The PDK used here is IHP SG13G2 with a modified .lib file: the timing, capacitance and power values were changed, while the .lef, .gds and wire RC files are unchanged. All results below are for the modified .lib, and differ from what the original PDK gives.

`src/rtl/uart_tx_if.sv`:
```
// ----------------------------------------------------------------------------
// uart_tx_if
//
// Bundle of the signals between the UART transmit engine and its
// surroundings: the read side of the transmit FIFO, the enable input
// and the serial line / status outputs.
//
// Parameter:
//   WIDTH       data bits per FIFO word / per frame
//
// Signals:
//   tx_en       permits starting a new frame (sampled only while idle)
//   fifo_empty  FIFO empty flag
//   fifo_data   FIFO registered read data, valid the cycle after fifo_r_e
//   fifo_r_e    FIFO read enable, one-cycle pulse per frame
//   tx          serial line, idle high
//   busy        high from the FIFO fetch through the last stop bit
//   tx_done     one-cycle pulse after the final stop bit completes
//
// Modports:
//   master      transmit engine side (drives fifo_r_e, tx, busy, tx_done)
//   slave       environment side (drives tx_en, fifo_empty, fifo_data)
//
// Handshake: this is a pull interface, not valid/ready. The engine asserts
// fifo_r_e for exactly one cycle only while fifo_empty is low; the FIFO
// must present the popped word on fifo_data in the following cycle.
// ----------------------------------------------------------------------------
interface uart_tx_if #(
    parameter int WIDTH = 8
);
    logic             tx_en;
    logic             fifo_empty;
    logic [WIDTH-1:0] fifo_data;
    logic             fifo_r_e;
    logic             tx;
    logic             busy;
    logic             tx_done;

    modport master (
        input  tx_en,
        input  fifo_empty,
        input  fifo_data,
        output fifo_r_e,
        output tx,
        output busy,
        output tx_done
    );

    modport slave (
        output tx_en,
        output fifo_empty,
        output fifo_data,
        input  fifo_r_e,
        input  tx,
        input  busy,
        input  tx_done
    );
endinterface

```
`src/rtl/uart_tx.sv`:
```
// ----------------------------------------------------------------------------
// uart_tx
//
// Serial transmit engine of the 8-bit UART. Pops one word at a time from the
// transmit FIFO's registered read port and serializes it onto tx as a start
// bit, LSB-first data, an optional even-parity bit and one or two stop bits.
// Every serial bit is held for exactly CLKS_PER_BIT clock cycles.
//
// Parameters:
//   WIDTH         data bits per frame (must match the FIFO width)
//   CLKS_PER_BIT  clock cycles per serial bit, >= 2
//   STOP_BITS     number of stop bits, 1 or 2
//
// Ports:
//   clk           single clock, rising edge
//   rst           asynchronous, active-high reset
//   bus           uart_tx_if.master: tx_en, fifo_empty, fifo_data in;
//                 fifo_r_e, tx, busy, tx_done out (all outputs registered)
//   state_dbg     current FSM state, for observation only
//
// Build option:
//   UART_TX_PARITY_EN  when defined, a PARITY state carrying the XOR of all
//                      data bits is inserted between DATA and STOP. When
//                      undefined no parity logic exists at all.
//
// Sequence: IDLE -> FETCH -> LOAD -> START -> DATA -> [PARITY] -> STOP -> IDLE
// The start bit begins two clocks after the start condition is seen in IDLE.
// ----------------------------------------------------------------------------
module uart_tx #(
    parameter int WIDTH        = 8,
    parameter int CLKS_PER_BIT = 16,
    parameter int STOP_BITS    = 1
) (
    input  logic        clk,
    input  logic        rst,
    uart_tx_if.master   bus,
    output logic [2:0]  state_dbg
);

    localparam int CNT_W = $clog2(CLKS_PER_BIT);
    localparam int IDX_W = (WIDTH > 1) ? $clog2(WIDTH) : 1;

    localparam logic [CNT_W-1:0] CNT_LAST  = CNT_W'(CLKS_PER_BIT - 1);
    localparam logic [IDX_W-1:0] IDX_LAST  = IDX_W'(WIDTH - 1);
    localparam logic             STOP_LAST = 1'(STOP_BITS - 1);

    localparam logic [2:0] ST_IDLE   = 3'd0;
    localparam logic [2:0] ST_FETCH  = 3'd1;
    localparam logic [2:0] ST_LOAD   = 3'd2;
    localparam logic [2:0] ST_START  = 3'd3;
    localparam logic [2:0] ST_DATA   = 3'd4;
`ifdef UART_TX_PARITY_EN
    localparam logic [2:0] ST_PARITY = 3'd5;
`endif
    localparam logic [2:0] ST_STOP   = 3'd6;

    logic [2:0]       state_q,    state_d;
    logic [CNT_W-1:0] baud_cnt_q, baud_cnt_d;
    logic [IDX_W-1:0] bit_idx_q,  bit_idx_d;
    logic             stop_cnt_q, stop_cnt_d;
    logic [WIDTH-1:0] shift_q,    shift_d;
    logic             tx_q,       tx_d;
    logic             busy_q,     busy_d;
    logic             fifo_r_e_q, fifo_r_e_d;
    logic             tx_done_q,  tx_done_d;
`ifdef UART_TX_PARITY_EN
    logic             parity_q,   parity_d;
`endif

    // Last cycle of the current serial bit.
    logic bit_end;
    assign bit_end = (baud_cnt_q == CNT_LAST);

    always_comb begin
        state_d    = state_q;
        baud_cnt_d = baud_cnt_q;
        bit_idx_d  = bit_idx_q;
        stop_cnt_d = stop_cnt_q;
        shift_d    = shift_q;
        tx_d       = tx_q;
        busy_d     = busy_q;
        fifo_r_e_d = 1'b0;
        tx_done_d  = 1'b0;
`ifdef UART_TX_PARITY_EN
        parity_d   = parity_q;
`endif

        case (state_q)
            ST_IDLE: begin
                tx_d = 1'b1;
                if (bus.tx_en && !bus.fifo_empty) begin
                    fifo_r_e_d = 1'b1;
                    busy_d     = 1'b1;
                    state_d    = ST_FETCH;
                end
            end

            // The FIFO pops on this edge; its word is valid during LOAD.
            ST_FETCH: begin
                state_d = ST_LOAD;
            end

            ST_LOAD: begin
                shift_d    = bus.fifo_data;
`ifdef UART_TX_PARITY_EN
                parity_d   = ^bus.fifo_data;
`endif
                tx_d       = 1'b0;
                baud_cnt_d = '0;
                bit_idx_d  = '0;
                stop_cnt_d = 1'b0;
                state_d    = ST_START;
            end

            // tx is updated one cycle ahead of the bit it belongs to, so the
            // next bit value is loaded on the last cycle of the current one.
            ST_START: begin
                if (bit_end) begin
                    baud_cnt_d = '0;
                    tx_d       = shift_q[0];
                    shift_d    = shift_q >> 1;
                    state_d    = ST_DATA;
                end else begin
                    baud_cnt_d = baud_cnt_q + 1'b1;
                end
            end

            ST_DATA: begin
                if (bit_end) begin
                    baud_cnt_d = '0;
                    if (bit_idx_q == IDX_LAST) begin
`ifdef UART_TX_PARITY_EN
                        tx_d    = parity_q;
                        state_d = ST_PARITY;
`else
                        tx_d    = 1'b1;
                        state_d = ST_STOP;
`endif
                    end else begin
                        bit_idx_d = bit_idx_q + 1'b1;
                        tx_d      = shift_q[0];
                        shift_d   = shift_q >> 1;
                    end
                end else begin
                    baud_cnt_d = baud_cnt_q + 1'b1;
                end
            end

`ifdef UART_TX_PARITY_EN
            ST_PARITY: begin
                if (bit_end) begin
                    baud_cnt_d = '0;
                    tx_d       = 1'b1;
                    state_d    = ST_STOP;
                end else begin
                    baud_cnt_d = baud_cnt_q + 1'b1;
                end
            end
`endif

            // stop_cnt counts whole stop bits; tx stays high throughout.
            ST_STOP: begin
                tx_d = 1'b1;
                if (bit_end) begin
                    baud_cnt_d = '0;
                    if (stop_cnt_q == STOP_LAST) begin
                        stop_cnt_d = 1'b0;
                        tx_done_d  = 1'b1;
                        busy_d     = 1'b0;
                        state_d    = ST_IDLE;
                    end else begin
                        stop_cnt_d = stop_cnt_q + 1'b1;
                    end
                end else begin
                    baud_cnt_d = baud_cnt_q + 1'b1;
                end
            end

            default: begin
                tx_d       = 1'b1;
                busy_d     = 1'b0;
                baud_cnt_d = '0;
                state_d    = ST_IDLE;
            end
        endcase
    end

    // Reset is immediate: a frame in flight is abandoned and its word lost.
    always_ff @(posedge clk or posedge rst) begin
        if (rst) begin
            state_q    <= ST_IDLE;
            baud_cnt_q <= '0;
            bit_idx_q  <= '0;
            stop_cnt_q <= 1'b0;
            shift_q    <= '0;
            tx_q       <= 1'b1;
            busy_q     <= 1'b0;
            fifo_r_e_q <= 1'b0;
            tx_done_q  <= 1'b0;
`ifdef UART_TX_PARITY_EN
            parity_q   <= 1'b0;
`endif
        end else begin
            state_q    <= state_d;
            baud_cnt_q <= baud_cnt_d;
            bit_idx_q  <= bit_idx_d;
            stop_cnt_q <= stop_cnt_d;
            shift_q    <= shift_d;
            tx_q       <= tx_d;
            busy_q     <= busy_d;
            fifo_r_e_q <= fifo_r_e_d;
            tx_done_q  <= tx_done_d;
`ifdef UART_TX_PARITY_EN
            parity_q   <= parity_d;
`endif
        end
    end

    assign bus.tx       = tx_q;
    assign bus.busy     = busy_q;
    assign bus.fifo_r_e = fifo_r_e_q;
    assign bus.tx_done  = tx_done_q;
    assign state_dbg    = state_q;

endmodule

```
`src/flat_wrapper.sv`:
```
// flat-port wrapper written by rule: the top's interface ports become plain ports
module uart_tx_flat 
#(
    parameter int WIDTH        = 8,
    parameter int CLKS_PER_BIT = 16,
    parameter int STOP_BITS    = 1
)
  (clk, rst, state_dbg, bus_tx_en, bus_fifo_empty, bus_fifo_data, bus_fifo_r_e, bus_tx, bus_busy, bus_tx_done);
  uart_tx_if #(.WIDTH(WIDTH)) bus_i ();
  input  logic clk;
  input  logic rst;
  output logic [2:0] state_dbg;
  input wire logic [$bits(bus_i.tx_en)-1:0] bus_tx_en;
  input wire logic [$bits(bus_i.fifo_empty)-1:0] bus_fifo_empty;
  input wire logic [$bits(bus_i.fifo_data)-1:0] bus_fifo_data;
  output wire logic [$bits(bus_i.fifo_r_e)-1:0] bus_fifo_r_e;
  output wire logic [$bits(bus_i.tx)-1:0] bus_tx;
  output wire logic [$bits(bus_i.busy)-1:0] bus_busy;
  output wire logic [$bits(bus_i.tx_done)-1:0] bus_tx_done;
  assign bus_i.tx_en = bus_tx_en;
  assign bus_i.fifo_empty = bus_fifo_empty;
  assign bus_i.fifo_data = bus_fifo_data;
  assign bus_fifo_r_e = bus_i.fifo_r_e;
  assign bus_tx = bus_i.tx;
  assign bus_busy = bus_i.busy;
  assign bus_tx_done = bus_i.tx_done;
  uart_tx #(.WIDTH(WIDTH), .CLKS_PER_BIT(CLKS_PER_BIT), .STOP_BITS(STOP_BITS)) u_core (.clk(clk), .rst(rst), .bus(bus_i), .state_dbg(state_dbg));
endmodule
```
`config.mk`:
```
export PLATFORM = ihp-sg13g2
export DESIGN_NAME = uart_tx_flat
export DESIGN_NICKNAME = d
export VERILOG_FILES = /design/src/rtl/uart_tx_if.sv /design/src/rtl/uart_tx.sv /design/src/flat_wrapper.sv
export SDC_FILE = /design/constraint.sdc
export NUM_CORES = 1
export LEC_CHECK = 0
export BUFFER_PORTS_ARGS = -buffer_cell sg13g2_buf_4
export CAP_MARGIN = 40
export CORE_UTILIZATION = 50
export CTS_BUF_LIST = sg13g2_buf_8
export DETAILED_ROUTE_END_ITERATION = 10
export LIB_FILES = /design/modified/sg13g2_stdcell_typ_1p20V_25C.lib
export PLACE_DENSITY = 0.8
export SLEW_MARGIN = 20
export SYNTH_ARGS = -nofsm -noshare
export SYNTH_HDL_FRONTEND = slang
export SYNTH_SLANG_ARGS = --single-unit
```
`constraint.sdc`:
```
create_clock -name clk -period 0.8 [get_ports clk]
set_input_delay 0.12 -clock clk [delete_from_list [all_inputs] [get_ports clk]]
set_output_delay 0.12 -clock clk [all_outputs]
set_load 0.05 [all_outputs]
```
`ihp-sg13g2_excerpts/config.mk`:
```
# Excerpt of ihp-sg13g2/config.mk
# The design's config.mk overrides what is set with ?=.
export DONT_USE_CELLS += \
sg13g2_lgcp_1 \
sg13g2_sighold \
sg13g2_slgcp_1 \
sg13g2_dfrbp_2
export MIN_ROUTING_LAYER    ?= Metal2
export MAX_ROUTING_LAYER    ?= Metal5
```
`ihp-sg13g2_excerpts/tech.lef`:
```
# Excerpt of ihp-sg13g2/lef/sg13g2_tech.lef
LAYER Metal1
  TYPE ROUTING ;
  DIRECTION HORIZONTAL ;
  PITCH 0.42 ;
  WIDTH 0.16 ;
END Metal1
LAYER Metal2
  TYPE ROUTING ;
  DIRECTION VERTICAL ;
  PITCH 0.48 ;
  WIDTH 0.20 ;
END Metal2
LAYER Metal3
  TYPE ROUTING ;
  DIRECTION HORIZONTAL ;
  PITCH 0.42 ;
  WIDTH 0.20 ;
END Metal3
LAYER Metal4
  TYPE ROUTING ;
  DIRECTION VERTICAL ;
  PITCH 0.48 ;
  WIDTH 0.20 ;
END Metal4
LAYER Metal5
  TYPE ROUTING ;
  DIRECTION HORIZONTAL ;
  PITCH 0.42 ;
  WIDTH 0.20 ;
END Metal5
# Excerpt of ihp-sg13g2/lef/sg13g2_stdcell.lef
SITE CoreSite
  CLASS CORE ;
  SIZE 0.48 BY 3.78 ;
END CoreSite
```
`ihp-sg13g2_excerpts/setRC.tcl`:
```
# Excerpt of ihp-sg13g2/setRC.tcl
# kohm/um and pF/um, for estimates until the routed wires are extracted.
set_layer_rc -layer Metal2 -resistance 2.53519E-03 -capacitance 1.69121E-04
set_layer_rc -layer Metal3 -resistance 1.54329E-03 -capacitance 1.82832E-04
set_layer_rc -layer Metal4 -resistance 6.31424E-04 -capacitance 1.66454E-04
set_layer_rc -layer Metal5 -resistance 6.84051E-04 -capacitance 8.57431E-05
set_wire_rc -signal -resistance 2.07259E-03 -capacitance 1.73072E-04
set_wire_rc -clock -resistance 2.48603E-03 -capacitance 1.44812E-04
```
`ihp-sg13g2_excerpts/modified/cells.lib`:
```
/* Modified .lib (not the original IHP SG13G2 values) */
/* Excerpt of the modified library that the flow read. Cells: for some kinds of gate, the type with
   the most instances after synthesis (run 1). Some cells of the worst setup path after layout (run
   1) are included. Some of that path's arcs have their delay table, with only the index points near
   the path's slews and loads. Where several tables fit an arc's edges, the slowest sets its delay;
   tables that set no delay on this path are left out. Further tables are examples, with their first
   few index points only. Other cells, attributes and tables are omitted. */
/* /design/modified/sg13g2_stdcell_typ_1p20V_25C.lib (modified) */
library (sg13g2_stdcell_typ_1p20V_25C) {
  delay_model : table_lookup;
  capacitive_load_unit (1,pf);
  leakage_power_unit : "1pW";
  time_unit : "1ns";
  voltage_unit : "1V";
  nom_voltage : 1.2;
  power_lut_template (POWER_7x7ds1) {
    variable_1 : input_transition_time;
    variable_2 : total_output_net_capacitance;
  }
  lu_table_template (TIMING_DELAY_7x7ds1) {
    variable_1 : input_net_transition;
    variable_2 : total_output_net_capacitance;
  }
  power_lut_template (passive_POWER_7x1ds1) {
    variable_1 : input_transition_time;
  }
  cell (sg13g2_a21o_1) {
    area : 12.7008;
    pin (X) {
      direction : "output";
      function : "((A1*A2)+B1)";
      max_capacitance : 0.3;
      timing () {
        related_pin : "A2";
        timing_sense : positive_unate;
        timing_type : combinational;
        when : "!B1";
        cell_rise (TIMING_DELAY_7x7ds1) {
          index_1 ("0.0966, 0.174, 0.3294");
          index_2 ("0.001, 0.0234");
          values ( \
            "0.0636719, 0.102018", \
            "0.0767723, 0.11571", \
            "0.0965358, 0.136537" \
          );
        }
      }
    }
    pin (A1) {
      direction : "input";
      capacitance : 0.00328827;
    }
    pin (A2) {
      direction : "input";
      capacitance : 0.00339688;
    }
    pin (B1) {
      direction : "input";
      capacitance : 0.00318427;
    }
  }
  cell (sg13g2_a22oi_1) {
    area : 10.8486;
    cell_leakage_power : 99.9828;
    pin (Y) {
      direction : "output";
      function : "!((A1*A2)+(B1*B2))";
      max_capacitance : 0.3;
      internal_power () {
        related_pin : "B2";
        rise_power (POWER_7x7ds1) {
          index_1 ("0.0186, 0.0966, 0.174");
          index_2 ("0.001, 0.0234");
          values ( \
            "0.00222541, 0.00243555", \
            "0.00199767, 0.00224109", \
            "0.00204274, 0.0022244" \
          );
        }
      }
    }
    pin (A1) {
      direction : "input";
      capacitance : 0.00375537;
    }
    pin (A2) {
      direction : "input";
      capacitance : 0.00374578;
    }
    pin (B1) {
      direction : "input";
      capacitance : 0.00367582;
    }
    pin (B2) {
      direction : "input";
      capacitance : 0.00364862;
    }
  }
  cell (sg13g2_and4_1) {
    area : 14.5152;
    cell_leakage_power : 103.298;
    pin (X) {
      direction : "output";
      function : "(A*B*C*D)";
      max_capacitance : 0.3;
      timing () {
        related_pin : "A";
        timing_sense : positive_unate;
        timing_type : combinational;
        cell_rise (TIMING_DELAY_7x7ds1) {
          index_1 ("0.0186, 0.0966");
          index_2 ("0.001, 0.0234, 0.039");
          values ( \
            "0.0705455, 0.121923, 0.150175", \
            "0.0891932, 0.140996, 0.169198" \
          );
        }
      }
    }
    pin (A) {
      direction : "input";
      capacitance : 0.002038;
    }
    pin (B) {
      direction : "input";
      capacitance : 0.00214638;
    }
    pin (C) {
      direction : "input";
      capacitance : 0.00214242;
    }
    pin (D) {
      direction : "input";
      capacitance : 0.00214927;
    }
  }
  cell (sg13g2_buf_4) {
    area : 14.5152;
    cell_leakage_power : 121.447;
    pin (X) {
      direction : "output";
      function : "A";
      max_capacitance : 1.2;
      timing () {
        related_pin : "A";
        timing_sense : positive_unate;
        timing_type : combinational;
        cell_rise (TIMING_DELAY_7x7ds1) {
          index_1 ("0.0186, 0.0966");
          index_2 ("0.001, 0.0936");
          values ( \
            "0.0524384, 0.108389", \
            "0.0832959, 0.140122" \
          );
        }
      }
    }
    pin (A) {
      direction : "input";
      capacitance : 0.00440556;
    }
  }
  cell (sg13g2_dfrbpq_1) {
    area : 48.9888;
    cell_leakage_power : 265.468;
    pin (Q) {
      direction : "output";
      function : "IQ";
      max_capacitance : 0.3;
      timing () {
        related_pin : "CLK";
        timing_sense : non_unate;
        timing_type : rising_edge;
        cell_fall (TIMING_DELAY_7x7ds1) {
          index_1 ("0.0186, 0.0966");
          index_2 ("0.0234, 0.039");
          values ( \
            "0.121288, 0.141364", \
            "0.143175, 0.16333" \
          );
        }
      }
    }
    pin (CLK) {
      direction : "input";
      capacitance : 0.00282507;
      internal_power () {
        rise_power (passive_POWER_7x1ds1) {
          index_1 ("0.0186, 0.0966, 0.174");
          values ( \
            "0.00729089, 0.00703593, 0.00705335" \
          );
        }
      }
    }
    pin (D) {
      direction : "input";
      capacitance : 0.00144801;
    }
    pin (RESET_B) {
      direction : "input";
      capacitance : 0.00518839;
    }
    ff (IQ,IQN) {
      clear : "RESET_B'";
      clocked_on : "CLK";
      next_state : "D";
    }
  }
  cell (sg13g2_inv_1) {
    area : 5.4432;
    cell_leakage_power : 43.4722;
    pin (Y) {
      direction : "output";
      function : "!(A)";
      max_capacitance : 0.3;
      timing () {
        related_pin : "A";
        timing_sense : negative_unate;
        timing_type : combinational;
        cell_rise (TIMING_DELAY_7x7ds1) {
          index_1 ("0.0186, 0.0966");
          index_2 ("0.001, 0.0234");
          values ( \
            "0.0180969, 0.0747093", \
            "0.0350534, 0.112094" \
          );
        }
      }
    }
    pin (A) {
      direction : "input";
      capacitance : 0.00318287;
    }
  }
  cell (sg13g2_mux2_2) {
    area : 19.9584;
    cell_leakage_power : 123.717;
    pin (X) {
      direction : "output";
      function : "(!S*A0)+(S*A1)";
      max_capacitance : 0.6;
      timing () {
        related_pin : "A1";
        timing_sense : positive_unate;
        timing_type : combinational;
        cell_fall (TIMING_DELAY_7x7ds1) {
          index_1 ("0.0186, 0.0966, 0.174");
          index_2 ("0.001, 0.0468");
          values ( \
            "0.0936776, 0.164488", \
            "0.12024, 0.19133", \
            "0.142414, 0.215126" \
          );
        }
      }
    }
    pin (A0) {
      direction : "input";
      capacitance : 0.00257803;
    }
    pin (A1) {
      direction : "input";
      capacitance : 0.002674;
    }
    pin (S) {
      direction : "input";
      capacitance : 0.00468923;
    }
  }
  cell (sg13g2_nand2_1) {
    area : 7.2576;
    cell_leakage_power : 28.436;
    pin (Y) {
      direction : "output";
      function : "!(A*B)";
      max_capacitance : 0.3;
      timing () {
        related_pin : "A";
        timing_sense : negative_unate;
        timing_type : combinational;
        cell_rise (TIMING_DELAY_7x7ds1) {
          index_1 ("0.0186, 0.0966, 0.174");
          index_2 ("0.001, 0.0234, 0.039");
          values ( \
            "0.0140852, 0.0538534, 0.0806595", \
            "0.0270975, 0.0802981, 0.10806", \
            "0.0335912, 0.101251, 0.132329" \
          );
        }
      }
    }
    pin (A) {
      direction : "input";
      capacitance : 0.00354969;
    }
    pin (B) {
      direction : "input";
      capacitance : 0.00366309;
    }
  }
  cell (sg13g2_nor2_1) {
    area : 7.2576;
    cell_leakage_power : 47.2664;
    pin (Y) {
      direction : "output";
      function : "!(A+B)";
      max_capacitance : 0.3;
      timing () {
        related_pin : "A";
        timing_sense : negative_unate;
        timing_type : combinational;
        cell_rise (TIMING_DELAY_7x7ds1) {
          index_1 ("0.0186, 0.0966");
          index_2 ("0.001, 0.0234, 0.039");
          values ( \
            "0.0218129, 0.0899168, 0.136602", \
            "0.0341175, 0.106101, 0.152943" \
          );
        }
      }
    }
    pin (A) {
      direction : "input";
      capacitance : 0.00258458;
    }
    pin (B) {
      direction : "input";
      capacitance : 0.0024812;
    }
  }
  cell (sg13g2_o21ai_1) {
    area : 9.072;
    cell_leakage_power : 45.5904;
    pin (Y) {
      direction : "output";
      function : "!((A1+A2)*B1)";
      max_capacitance : 0.3;
      timing () {
        related_pin : "A2";
        timing_sense : negative_unate;
        timing_type : combinational;
        cell_rise (TIMING_DELAY_7x7ds1) {
          index_1 ("0.0186, 0.0966, 0.174");
          index_2 ("0.0234, 0.039, 0.0648");
          values ( \
            "0.110346, 0.165105, 0.255565", \
            "0.128516, 0.183455, 0.273975", \
            "0.146265, 0.201428, 0.291968" \
          );
        }
      }
      internal_power () {
        related_pin : "B1";
        rise_power (POWER_7x7ds1) {
          index_1 ("0.0186, 0.0966, 0.174");
          index_2 ("0.001, 0.0234");
          values ( \
            "0.00179519, 0.00233957", \
            "0.00163261, 0.00208938", \
            "0.00178979, 0.00193604" \
          );
        }
      }
    }
    pin (A1) {
      direction : "input";
      capacitance : 0.00370871;
    }
    pin (A2) {
      direction : "input";
      capacitance : 0.00367466;
    }
    pin (B1) {
      direction : "input";
      capacitance : 0.00353059;
    }
  }
  cell (sg13g2_or2_1) {
    area : 9.072;
    cell_leakage_power : 80.4265;
    pin (X) {
      direction : "output";
      function : "(A+B)";
      max_capacitance : 0.3;
      timing () {
        related_pin : "B";
        timing_sense : positive_unate;
        timing_type : combinational;
        cell_fall (TIMING_DELAY_7x7ds1) {
          index_1 ("0.0186, 0.0966");
          index_2 ("0.001, 0.0234, 0.039");
          values ( \
            "0.0705334, 0.123652, 0.153054", \
            "0.0967411, 0.150569, 0.180238" \
          );
        }
      }
    }
    pin (A) {
      direction : "input";
      capacitance : 0.00274031;
    }
    pin (B) {
      direction : "input";
      capacitance : 0.0025498;
    }
  }
  cell (sg13g2_xnor2_1) {
    area : 14.5152;
    cell_leakage_power : 77.9068;
    pin (Y) {
      direction : "output";
      function : "!(A^B)";
      max_capacitance : 0.3;
      timing () {
        related_pin : "A";
        timing_sense : non_unate;
        timing_type : combinational;
        cell_rise (TIMING_DELAY_7x7ds1) {
          index_1 ("0.0186, 0.0966, 0.174");
          index_2 ("0.001, 0.0234, 0.039");
          values ( \
            "0.0288299, 0.0987999, 0.146464", \
            "0.043427, 0.115849, 0.163706", \
            "0.052495, 0.130575, 0.178845" \
          );
        }
      }
    }
    pin (A) {
      direction : "input";
      capacitance : 0.00522826;
    }
    pin (B) {
      direction : "input";
      capacitance : 0.00473213;
    }
  }
}
```
# results with the modified .lib
======== After elaboration in Yosys (flattened, before gate mapping) ========
Cells that the tools add are included.
word-level totals
  input bits .............................. 12
  register bits ........................... 23
cells by class
  bitwise logic cells ..................... 2
  $add $sub $neg .......................... 3
  equality and inequality tests ........... 14
  muxes and demuxes ....................... 32
  reduce and logical (&&, ||, !) cells .... 15
operator list
  kind                 number
  $mux 3               8
  $mux 8               3
  $pmux 8 s3           1
  $pmux 3 s6           1
  $mux 1               13
  $ne 2x1->1 const B   5
  $eq 3x3->1 const B   3
  $pmux 4 s2           1
  $reduce_and 4->1     2
  $eq 3x2->1 const B   2
  $pmux 3 s2           1
  $reduce_and 3->1     2
  $reduce_and 6->1     1
  $add 4x1->4 const B  1
  $eq 4x4->1 const B   1
  $mux 4               1
  $ne 2x2->1 const B   2
  $pmux 1 s4           1
  $reduce_bool 2->1    2
  $reduce_or 4->1      1
  $add 3x1->3 const B  1
  $eq 3x1->1 const B   1
  $logic_not 3->1      1
  $pmux 1 s3           1
  other kinds (9)      10

======== Logic depth before layout (Yosys ltp) ========
Gate-level depths: netlist (run 1).
  depth in word-level cells ............... 4
  depth in mapped cells ................... 8
  depth with buffers taken out ............ 5

======== Worst setup path before layout (run 1) ========
OpenSTA, ideal clock, no wires.
  path kind ............................... register to register
  from .................................... reg u_core.state_q[1], in the netlist u_core.state_dbg[1]
  to ...................................... reg u_core.shift_q[7]
  cell stages (with the launch flop) ...... 8
  path slack .............................. 93 ps
  path buffers ............................ 3
  data required time ...................... 733 ps
  data arrival time ....................... 640 ps
  period minus slack after synthesis ...... 707 ps
  setup time .............................. 67 ps
  cells stage by stage .................... dfrbpq_1 > buf_4 > inv_2 > o21ai_1 > buf_4 > o21ai_1 > buf_2 > a21o_1
on the way
  cells in the longest elaborated chain, start to end .. 3
  elaborated cells between the ends (all ways) .. 9
RTL lines
  what                                                       line            RTL
  start, declared                                            uart_tx.sv:57   logic [2:0] state_q, state_d;
  start signal, assigned                                     uart_tx.sv:204  state_q <= state_d;
  $eq 3x3->1 or $eq 3x2->1 (tied branches)                   uart_tx.sv:88   case (state_q)
  $ne 2x1->1 (no source line), or another cell as far along  n/a
  $reduce_and 4->1 (no source line)                          n/a
  end signal, assigned                                       uart_tx.sv:208  shift_q <= shift_d;
  end, declared                                              uart_tx.sv:61   logic [WIDTH-1:0] shift_q, shift_d;
Several ways; a longest one is shown, not always the timed one.
A chain may end at the register's enable or synchronous reset.

======== Worst setup path after layout (run 1) ========
Same ends and word-level chain as after synthesis.

======== The excerpt's cells in the synthesized netlist (run 1) ========
instances and area
  cell type                      number  area of all instances (µm²)
  dfrbpq_1                       22      1,077.8
  o21ai_1                        19      172.4
  nand2_1                        12      87.1
  inv_1                          12      65.3
  a22oi_1                        9       97.6
  nor2_1                         9       65.3
  a21o_1                         5       63.5
  buf_4                          3       43.5
  or2_1                          2       18.1
  mux2_2                         1       20.0
  and4_1                         1       14.5
  xnor2_1                        1       14.5
  types not in the excerpt (16)  45      459.0
  all cells                      141     2,198.7

======== Worst setup path after layout (run 1), arc by arc ========
Extracted parasitics: loads include the wires, and delays are computed at the effective capacitance, not at the whole load.
launch
  path kind ............................... register to register
  clock arrival at the launching flip-flop .. 0.1041 ns
arc by arc
  cell type  timing arc  edge in and out  wire delay to the input (ns)  input transition (ns)  fanout  load (pF)  cell delay (ns)  output arrival (ns)
  dfrbpq_1   CLK to Q    rise to fall     0.0000                        0.0198                 8       0.0344     0.1357           0.2399
  or2_1      B to X      fall to fall     0.0002                        0.0643                 2       0.0083     0.1034           0.3434
  mux2_2     A1 to X     fall to fall     0.0000                        0.0349                 6       0.0261     0.1377           0.4812
  o21ai_1    A2 to Y     fall to rise     0.0002                        0.0570                 8       0.0403     0.1783           0.6597
  a21o_1     A2 to X     rise to rise     0.0006                        0.2126                 1       0.0053     0.0892           0.7495
at the end point
  data arrival time ....................... 0.7496 ns
  data required time ...................... 0.8377 ns
  path slack .............................. 0.0881 ns

# results with the modified .lib
==> results of run 1 <==
-- area by class of cell --
cell class | instances | area [sq um]
fillers | 221 | 1650
inverters | 13 | 72.6
clock buffers | 5 | 118
flip-flops and latches | 22 | 1080
multi-input cells | 98 | 949
repair buffers | 30 | 350
clock inverters | 2 | 10.9
-- path summary, 6_finish.rpt --
kind	startpoint	to	slack, ns
worst min register to register	u_core.bus.tx$_DFFE_PP1P_	u_core.bus.tx$_DFFE_PP1P_	0.16
worst min-delay path	bus_fifo_empty	u_core.bus.fifo_r_e$_DFF_PP0_	0.14
max in group asynchronous	rst	u_core.baud_cnt_q[0]$_DFFE_PP0N_	0.39
min in group asynchronous	rst	u_core.bus.tx_done$_DFF_PP0_	0.25
worst max-delay path	u_core.state_dbg[1]$_DFFE_PP0P_	u_core.shift_q[7]$_DFFE_PP0P_	0.09
worst max register to register	u_core.state_dbg[1]$_DFFE_PP0P_	u_core.shift_q[7]$_DFFE_PP0P_	0.09
-- metal layers --
metal | part of all wire, % | vias to the layer above
Metal4 | 4.2 | 0
Metal1 | - | 562
Metal3 | 38 | 31
Metal5 | 0 | -
Metal2 | 58 | 496
-- kinds of logic (layout without fill, tap and decap cells) --
family | after synthesis | in the layout | synth area share [%]
simple gates | 53 | 53 | 21.1
compound gates | 41 | 41 | 19.0
flops | 22 | 22 | 49.0
buf+inv | 21 | 50 | 7.84
xor+xnor | 2 | 2 | 1.32
mux | 2 | 2 | 1.73
-- worst register-to-register path, delay by kind of cell (launching register included) --
| kind | cells | stage delay, ns |
|---|---|---|
| compound gates | 2 | 0.27 |
| flops | 1 | 0.14 |
| mux | 1 | 0.14 |
| simple gates | 1 | 0.10 |
-- metrics by stage --
stage / area [sq um] / util (%) / hold slack (ns)
after global placement: 2450 / 58.0 / 0.160
after global routing: 2580 / 61.0 / 0.147
after detailed placement: 2450 / 58.0 / 0.162
after floorplan: 2200 / - / 0.150
after CTS: 2580 / 61.0 / 0.140
final: 2580 / 61.0 / 0.144
-- state kept, by name (all words and copies together) (netlist names) --
register and count:
u_core.bus.busy 1, u_core.bus.fifo_r_e 1, u_core.state_dbg 3, u_core.shift_q 8, u_core.bit_idx_q 3, u_core.bus.tx 1
u_core.bus.tx_done 1, u_core.baud_cnt_q 4
-- layout by cell type, fill, tap and decap left out, types with 2 or more instances in the layout --
master,synthesis,routed
nor2b_1,2,2
o21ai_1,19,19
a22oi_1,9,9
buf_1,2,11
buf_4,3,18
a21o_1,5,5
a221oi_1,2,2
nand3_1,7,7
a21oi_1,6,6
or2_1,2,2
nor3_1,5,5
inv_1,12,14
buf_8,1,5
dfrbpq_1,22,22
nand2b_1,10,10
nand3b_1,2,2
nor2_1,9,9
nand2_1,12,12
-- power groups by stage --
| stage | combinational (mW) | clock (mW) | sequential, mW |
|---|---|---|---|
| 2_1_floorplan | 0.0363 | 0 | 0.970 |
| 3_3_place_gp | 0.0782 | 0 | 0.972 |
| 3_5_place_dp | 0.0808 | 0 | 0.972 |
| 4_1_cts | 0.0810 | 0.799 | 0.967 |
| 5_1_grt | 0.0873 | 0.860 | 0.968 |
| 6_report | 0.0802 | 0.787 | 0.967 |
==> impl_metrics.ini, run 1 <==
[outcome]
status = complete, no violations

[global_routing]
grt_max_degree = 9
use_metal3_pct = 7.54
grt_pass1_wl_mm = 6.65
grt_usage_pct = 5.81
grt_pass1_vias = 1058
top_usage_layer = Metal2
overflow = 0
use_metal4_pct = 0
grt_util_metal2_pct = 17.1
antenna_found_initial = 0

[routing]
vias = 1089
ant_nets = 0
wl_metal4_microns = 164
remaining_drc_errors = 0
first_pass_iters = 4
metal2_length_mm = 2.26
drt_iter0_markers = 95
viasPerCell = 6.41
wl_per_cell_microns = 23.0
wl_mm = 3.91
wl_metal3_mm = 1.49

[clock_tree]
cts_buffers = 5
clk_pin_slew_worst_paths_ns = 0.02
hold_buffers = 0
cts_sinks = 22
cts_max_path_buffers = 2
cts_setup_buffers = 0
insertion_delay_ns = 0.10
root_buffer = buf_8
postCtsResizedCells = 0
cts_tree = built
cts_max_level = 2

[setup_path]
crit_path_top_delay_cell = o21ai_1
path_depth = 4
critPathMaxStageDelay_ns = 0.18
end_kind = register
critical_path.cell_chain = or2_1 > mux2_2 > o21ai_1 > a21o_1
start_kind = register
path_delay_family = compound AO/OA/AOI/OAI gates
crit_required_ns = 0.84
worstSetupPathType = reg2reg
cp_max_fo = 8
crit_buf_inv = 0
arrival_ns = 0.75
reg2reg_depth = 4

[power_and_ir_drop]
p_int_mw = 1.51
comb_power_share_pct = 4.4
p_seq_share_pct = 52.7
leakage_nw = 51.1
p_per_area_nw_per_um2 = 711
power_mw = 1.83
switching_share_pct = 17.9
max-vdd-ir-drop_mv = 9.10
clkPwrFrac_pct = 42.9
p_sw_mw = 0.329

[floorplanning]
die_area_sq_um = 10300
die_y_microns = 101
tap_cells = 0
initial_core_util_pct = 52.0
dieWidth_microns = 101
pin_count = 19
core_sq_um = 4230
rows = 17

[sta]
fin_worst_skew_ns = 0.00112
drv_fanout = 0
layout_setup_ws_ns = 0.0881
fmax_mhz = 1400
final-setup-viol-count = 0
layout_min_cycle_time_ns = 0.712
slew_viol_final = 0
worst_pin_slew_ns = 0.213
tns_ns = 0
finalCritPeriodShare_pct = 89.0
grt_setup_unrepaired = false
finalHoldViolCount = 0
slew_headroom_pct = 91.5

[synth]
synthCells = 141
yosys.area.top_type = dfrbpq_1
ys_warn_count = 1
syn-cell-area_sq_um = 2200
synth_cell_types = 28
yosys-top-cells-count = dfrbpq_1, o21ai_1, inv_1, nand2_1, nand2b_1
synth_top_area_share_pct = 49.0
ys.flop_type = dfrbpq_1
avgSynthCellArea_sq_um = 15.6
yosysMostFrequentCell = dfrbpq_1
ys_seq_area_share_pct = 49.0
synth_area_leaders = dfrbpq_1, o21ai_1, a22oi_1
synth.ff_latch_count = 22
syn-num-nets = 153

[finish]
stdcell_count = 170
fin_nets = 182
drive_gt1_share_pct = 16.5
diodes = 0
syn2layout_area_growth_pct = 17.2

[placed_design]
dp_hpwl_mm = 3.02
pre_cts_slack_ns = 0.108
gp_congestion = 0.470
port_buffers = 18
dp_cells = 163

[hold_path]
min_path_cells = 4
hp-class = in2reg

[run]
drv_cap = 0
No activity file was read; power rests on OpenSTA's default activity.
==> run 2, diff against run 1 <==
--- a/config.mk
+++ b/config.mk
@@ -5,6 +5,7 @@
 export SDC_FILE = /design/constraint.sdc
 export NUM_CORES = 1
 export LEC_CHECK = 0
+export ABC_AREA = 1
 export BUFFER_PORTS_ARGS = -buffer_cell sg13g2_buf_4
 export CAP_MARGIN = 40
 export CORE_UTILIZATION = 50
# results with the modified .lib
==> run 2 against run 1 <==
Compared with the run above: sequential share of layout area decreased by 0.64 points; cell count increased by 13%; synthesized cell count increased by 13%; design area increased by 1.5%; clock skew about the same; routed wire length decreased by 4.9%; combinational power increased to 25 times the previous value; via count decreased by 0.18%; maximum frequency increased by 14%; clock-buffer cell count unchanged; flip-flop and latch count unchanged.
==> impl_metrics.ini, run 2 <==
[outcome]
status = complete, no violations

[sta]
layout_min_cycle_time_ns = 0.622
finalCritPeriodShare_pct = 77.7
slew_viol_final = 0
fin_worst_skew_ns = 0.00114
drv_fanout = 0
grt_setup_unrepaired = false
fmax_mhz = 1610
final-setup-viol-count = 0
whs_ns = 0.116
slew_headroom_pct = 93.4
worst_pin_slew_ns = 0.165
finalHoldViolCount = 0
tns_ns = 0

[global_routing]
grt_pass1_wl_mm = 6.57
grt_pass1_vias = 1131
antenna_found_initial = 0
grt_max_degree = 9
grt_usage_pct = 5.66
overflow = 0

[power_and_ir_drop]
p_int_mw = 2.67
comb_power_share_pct = 45.4
max-vdd-ir-drop_mv = 25.6
switching_share_pct = 39.2
p_sw_mw = 1.72
p_seq_share_pct = 37.0
clkPwrFrac_pct = 17.6
p_per_area_nw_per_um2 = 1680
leakage_nw = 49.0

[setup_path]
end_kind = register
crit_required_ns = 0.84
crit_path_top_delay_cell = dfrbpq_1
critPathMaxStageDelay_ns = 0.14
cp_max_fo = 6
critical_path.cell_chain = buf_1 > nor2_1 > nand2_1 > nor2_1 > nor3_1 > nand2_1 > nor2b_1
reg2reg_depth = 7
start_kind = register
critPathLaunch = u_core.state_dbg[2]$_DFFE_PP0P_
rrSetupSlack_ns = 0.18
arrival_ns = 0.66
worstReg2RegStart = u_core.state_dbg[2]$_DFFE_PP0P_
worstSetupPathType = reg2reg

[clock_tree]
root_buffer = buf_8
cts_tree = built
cts_buffers = 5
insertion_delay_ns = 0.10
cts_setup_buffers = 0
postCtsResizedCells = 0
cts_max_level = 2
cts_max_path_buffers = 2
cts_sinks = 22
hold_buffers = 0
clk_pin_slew_worst_paths_ns = 0.02

[routing]
first_pass_iters = 4
wl_mm = 3.72
drt_iter0_markers = 79
remaining_drc_errors = 0
wl_per_cell_microns = 19.4
ant_nets = 0
vias = 1087
viasPerCell = 5.66

[finish]
drive_gt1_share_pct = 17.2
fillCellCount = 238
largest_reg_flops = 8
final_common_cell = nor2_1
largest_register = u_core.shift_q
reg_top3 = u_core.shift_q (8), u_core.baud_cnt_q (4)
final_cell_mix = nor2_1, nor3_1, dfrbpq_1
fin_nets = 204
stdcell_count = 192
diodes = 0
syn2layout_area_growth_pct = 19.1
finalInstanceArea_sq_um = 2620

[floorplanning]
tap_cells = 0
pin_count = 19
rows = 17
die_area_sq_um = 10300
dieWidth_microns = 101
initial_core_util_pct = 52.0
die_y_microns = 101
core_sq_um = 4230

[hold_path]
min_path_cells = 3
hp-class = in2reg
hp-start = bus_fifo_data[7]

[synth]
yosys-top-cells-count = nor2_1, nor3_1, dfrbpq_1, inv_1, nand2_1
yosys.area.top_type = dfrbpq_1
ys_warn_count = 1
ys.flop_type = dfrbpq_1
yosysMostFrequentCell = nor2_1
avgSynthCellArea_sq_um = 13.7
synth.ff_latch_count = 22
ys_seq_area_share_pct = 49.0
synthCells = 160
syn-cell-area_sq_um = 2200
synth_cell_types = 17
synth_top_area_share_pct = 49.0
syn-num-nets = 172
synth_area_leaders = dfrbpq_1, nor2_1, nor3_1

[placed_design]
gp_congestion = 0.498
dp_hpwl_mm = 3.00
port_buffers = 18
dp_cells = 185
placed_area_sq_um = 2490

[run]
drv_cap = 0
[run 2: cell families after synthesis]
family | count (synthesis) | synth area share, %
compound gates | 13 | 5.36
buf+inv | 20 | 6.60
simple gates | 105 | 39.0
flops | 22 | 49.0
[run 2: power groups by stage]
stage / registers [mW] / logic, mW / clock network, mW
2_1_floorplan: 1.74 / 1.37 / 0
3_3_place_gp: 1.61 / 1.96 / 0
3_5_place_dp: 1.63 / 1.99 / 0
4_1_cts: 1.63 / 2.01 / 0.794
5_1_grt: 1.67 / 2.27 / 0.835
6_report: 1.63 / 2.00 / 0.774
[run 2: routing by layer]
layer / GRT usage [%] / routed length (microns) / up-vias
Metal1: - / - / 590
Metal2: 15.1 / 1940 / 476
Metal4: 0 / 131 / 0
Metal3: 8.50 / 1650 / 21
Metal5: 0 / 0 / -
[run 2: critical path: cells and delay by family, from the launching register on]
kind                   cells  cell delay (ns)
AND/OR/NAND/NOR            6             0.32
flip-flops                 1             0.14
buffers and inverters      1             0.10
[run 2: stage by stage]
| step | setup slack [ns] | utilization (%) | power (mW) |
|---|---|---|---|
| 2_1_floorplan | 0.183 | - | 3.11 |
| 3_3_place_gp | 0.193 | 58.9 | 3.57 |
| 3_5_place_dp | 0.189 | 58.9 | 3.63 |
| 4_1_cts | 0.183 | 62.0 | 4.43 |
| 5_1_grt | 0.118 | 62.0 | 4.77 |
| 6_report | 0.178 | 62.0 | 4.39 |
[run 2: cell type report]
cell class	instances	area (sq um)	share of cell area, %
clock inverters	2	10.9	0.416
repair buffers	28	337	12.9
flip-flops and latches	22	1080	41.2
inverters	17	98.0	3.74
clock buffers	5	118	4.50
multi-input cells	118	976	37.3
[run 2: worst paths after layout]
path                                                   end
hold / removal               u_core.shift_q[7]$_DFFE_PP0P_
max in group asynchronous        u_core.bus.tx$_DFFE_PP1P_
setup / recovery           u_core.state_dbg[2]$_DFFE_PP0P_
min in group asynchronous  u_core.state_dbg[1]$_DFFE_PP0P_
setup reg to reg           u_core.state_dbg[2]$_DFFE_PP0P_
hold reg to reg            u_core.bit_idx_q[1]$_DFFE_PP0P_
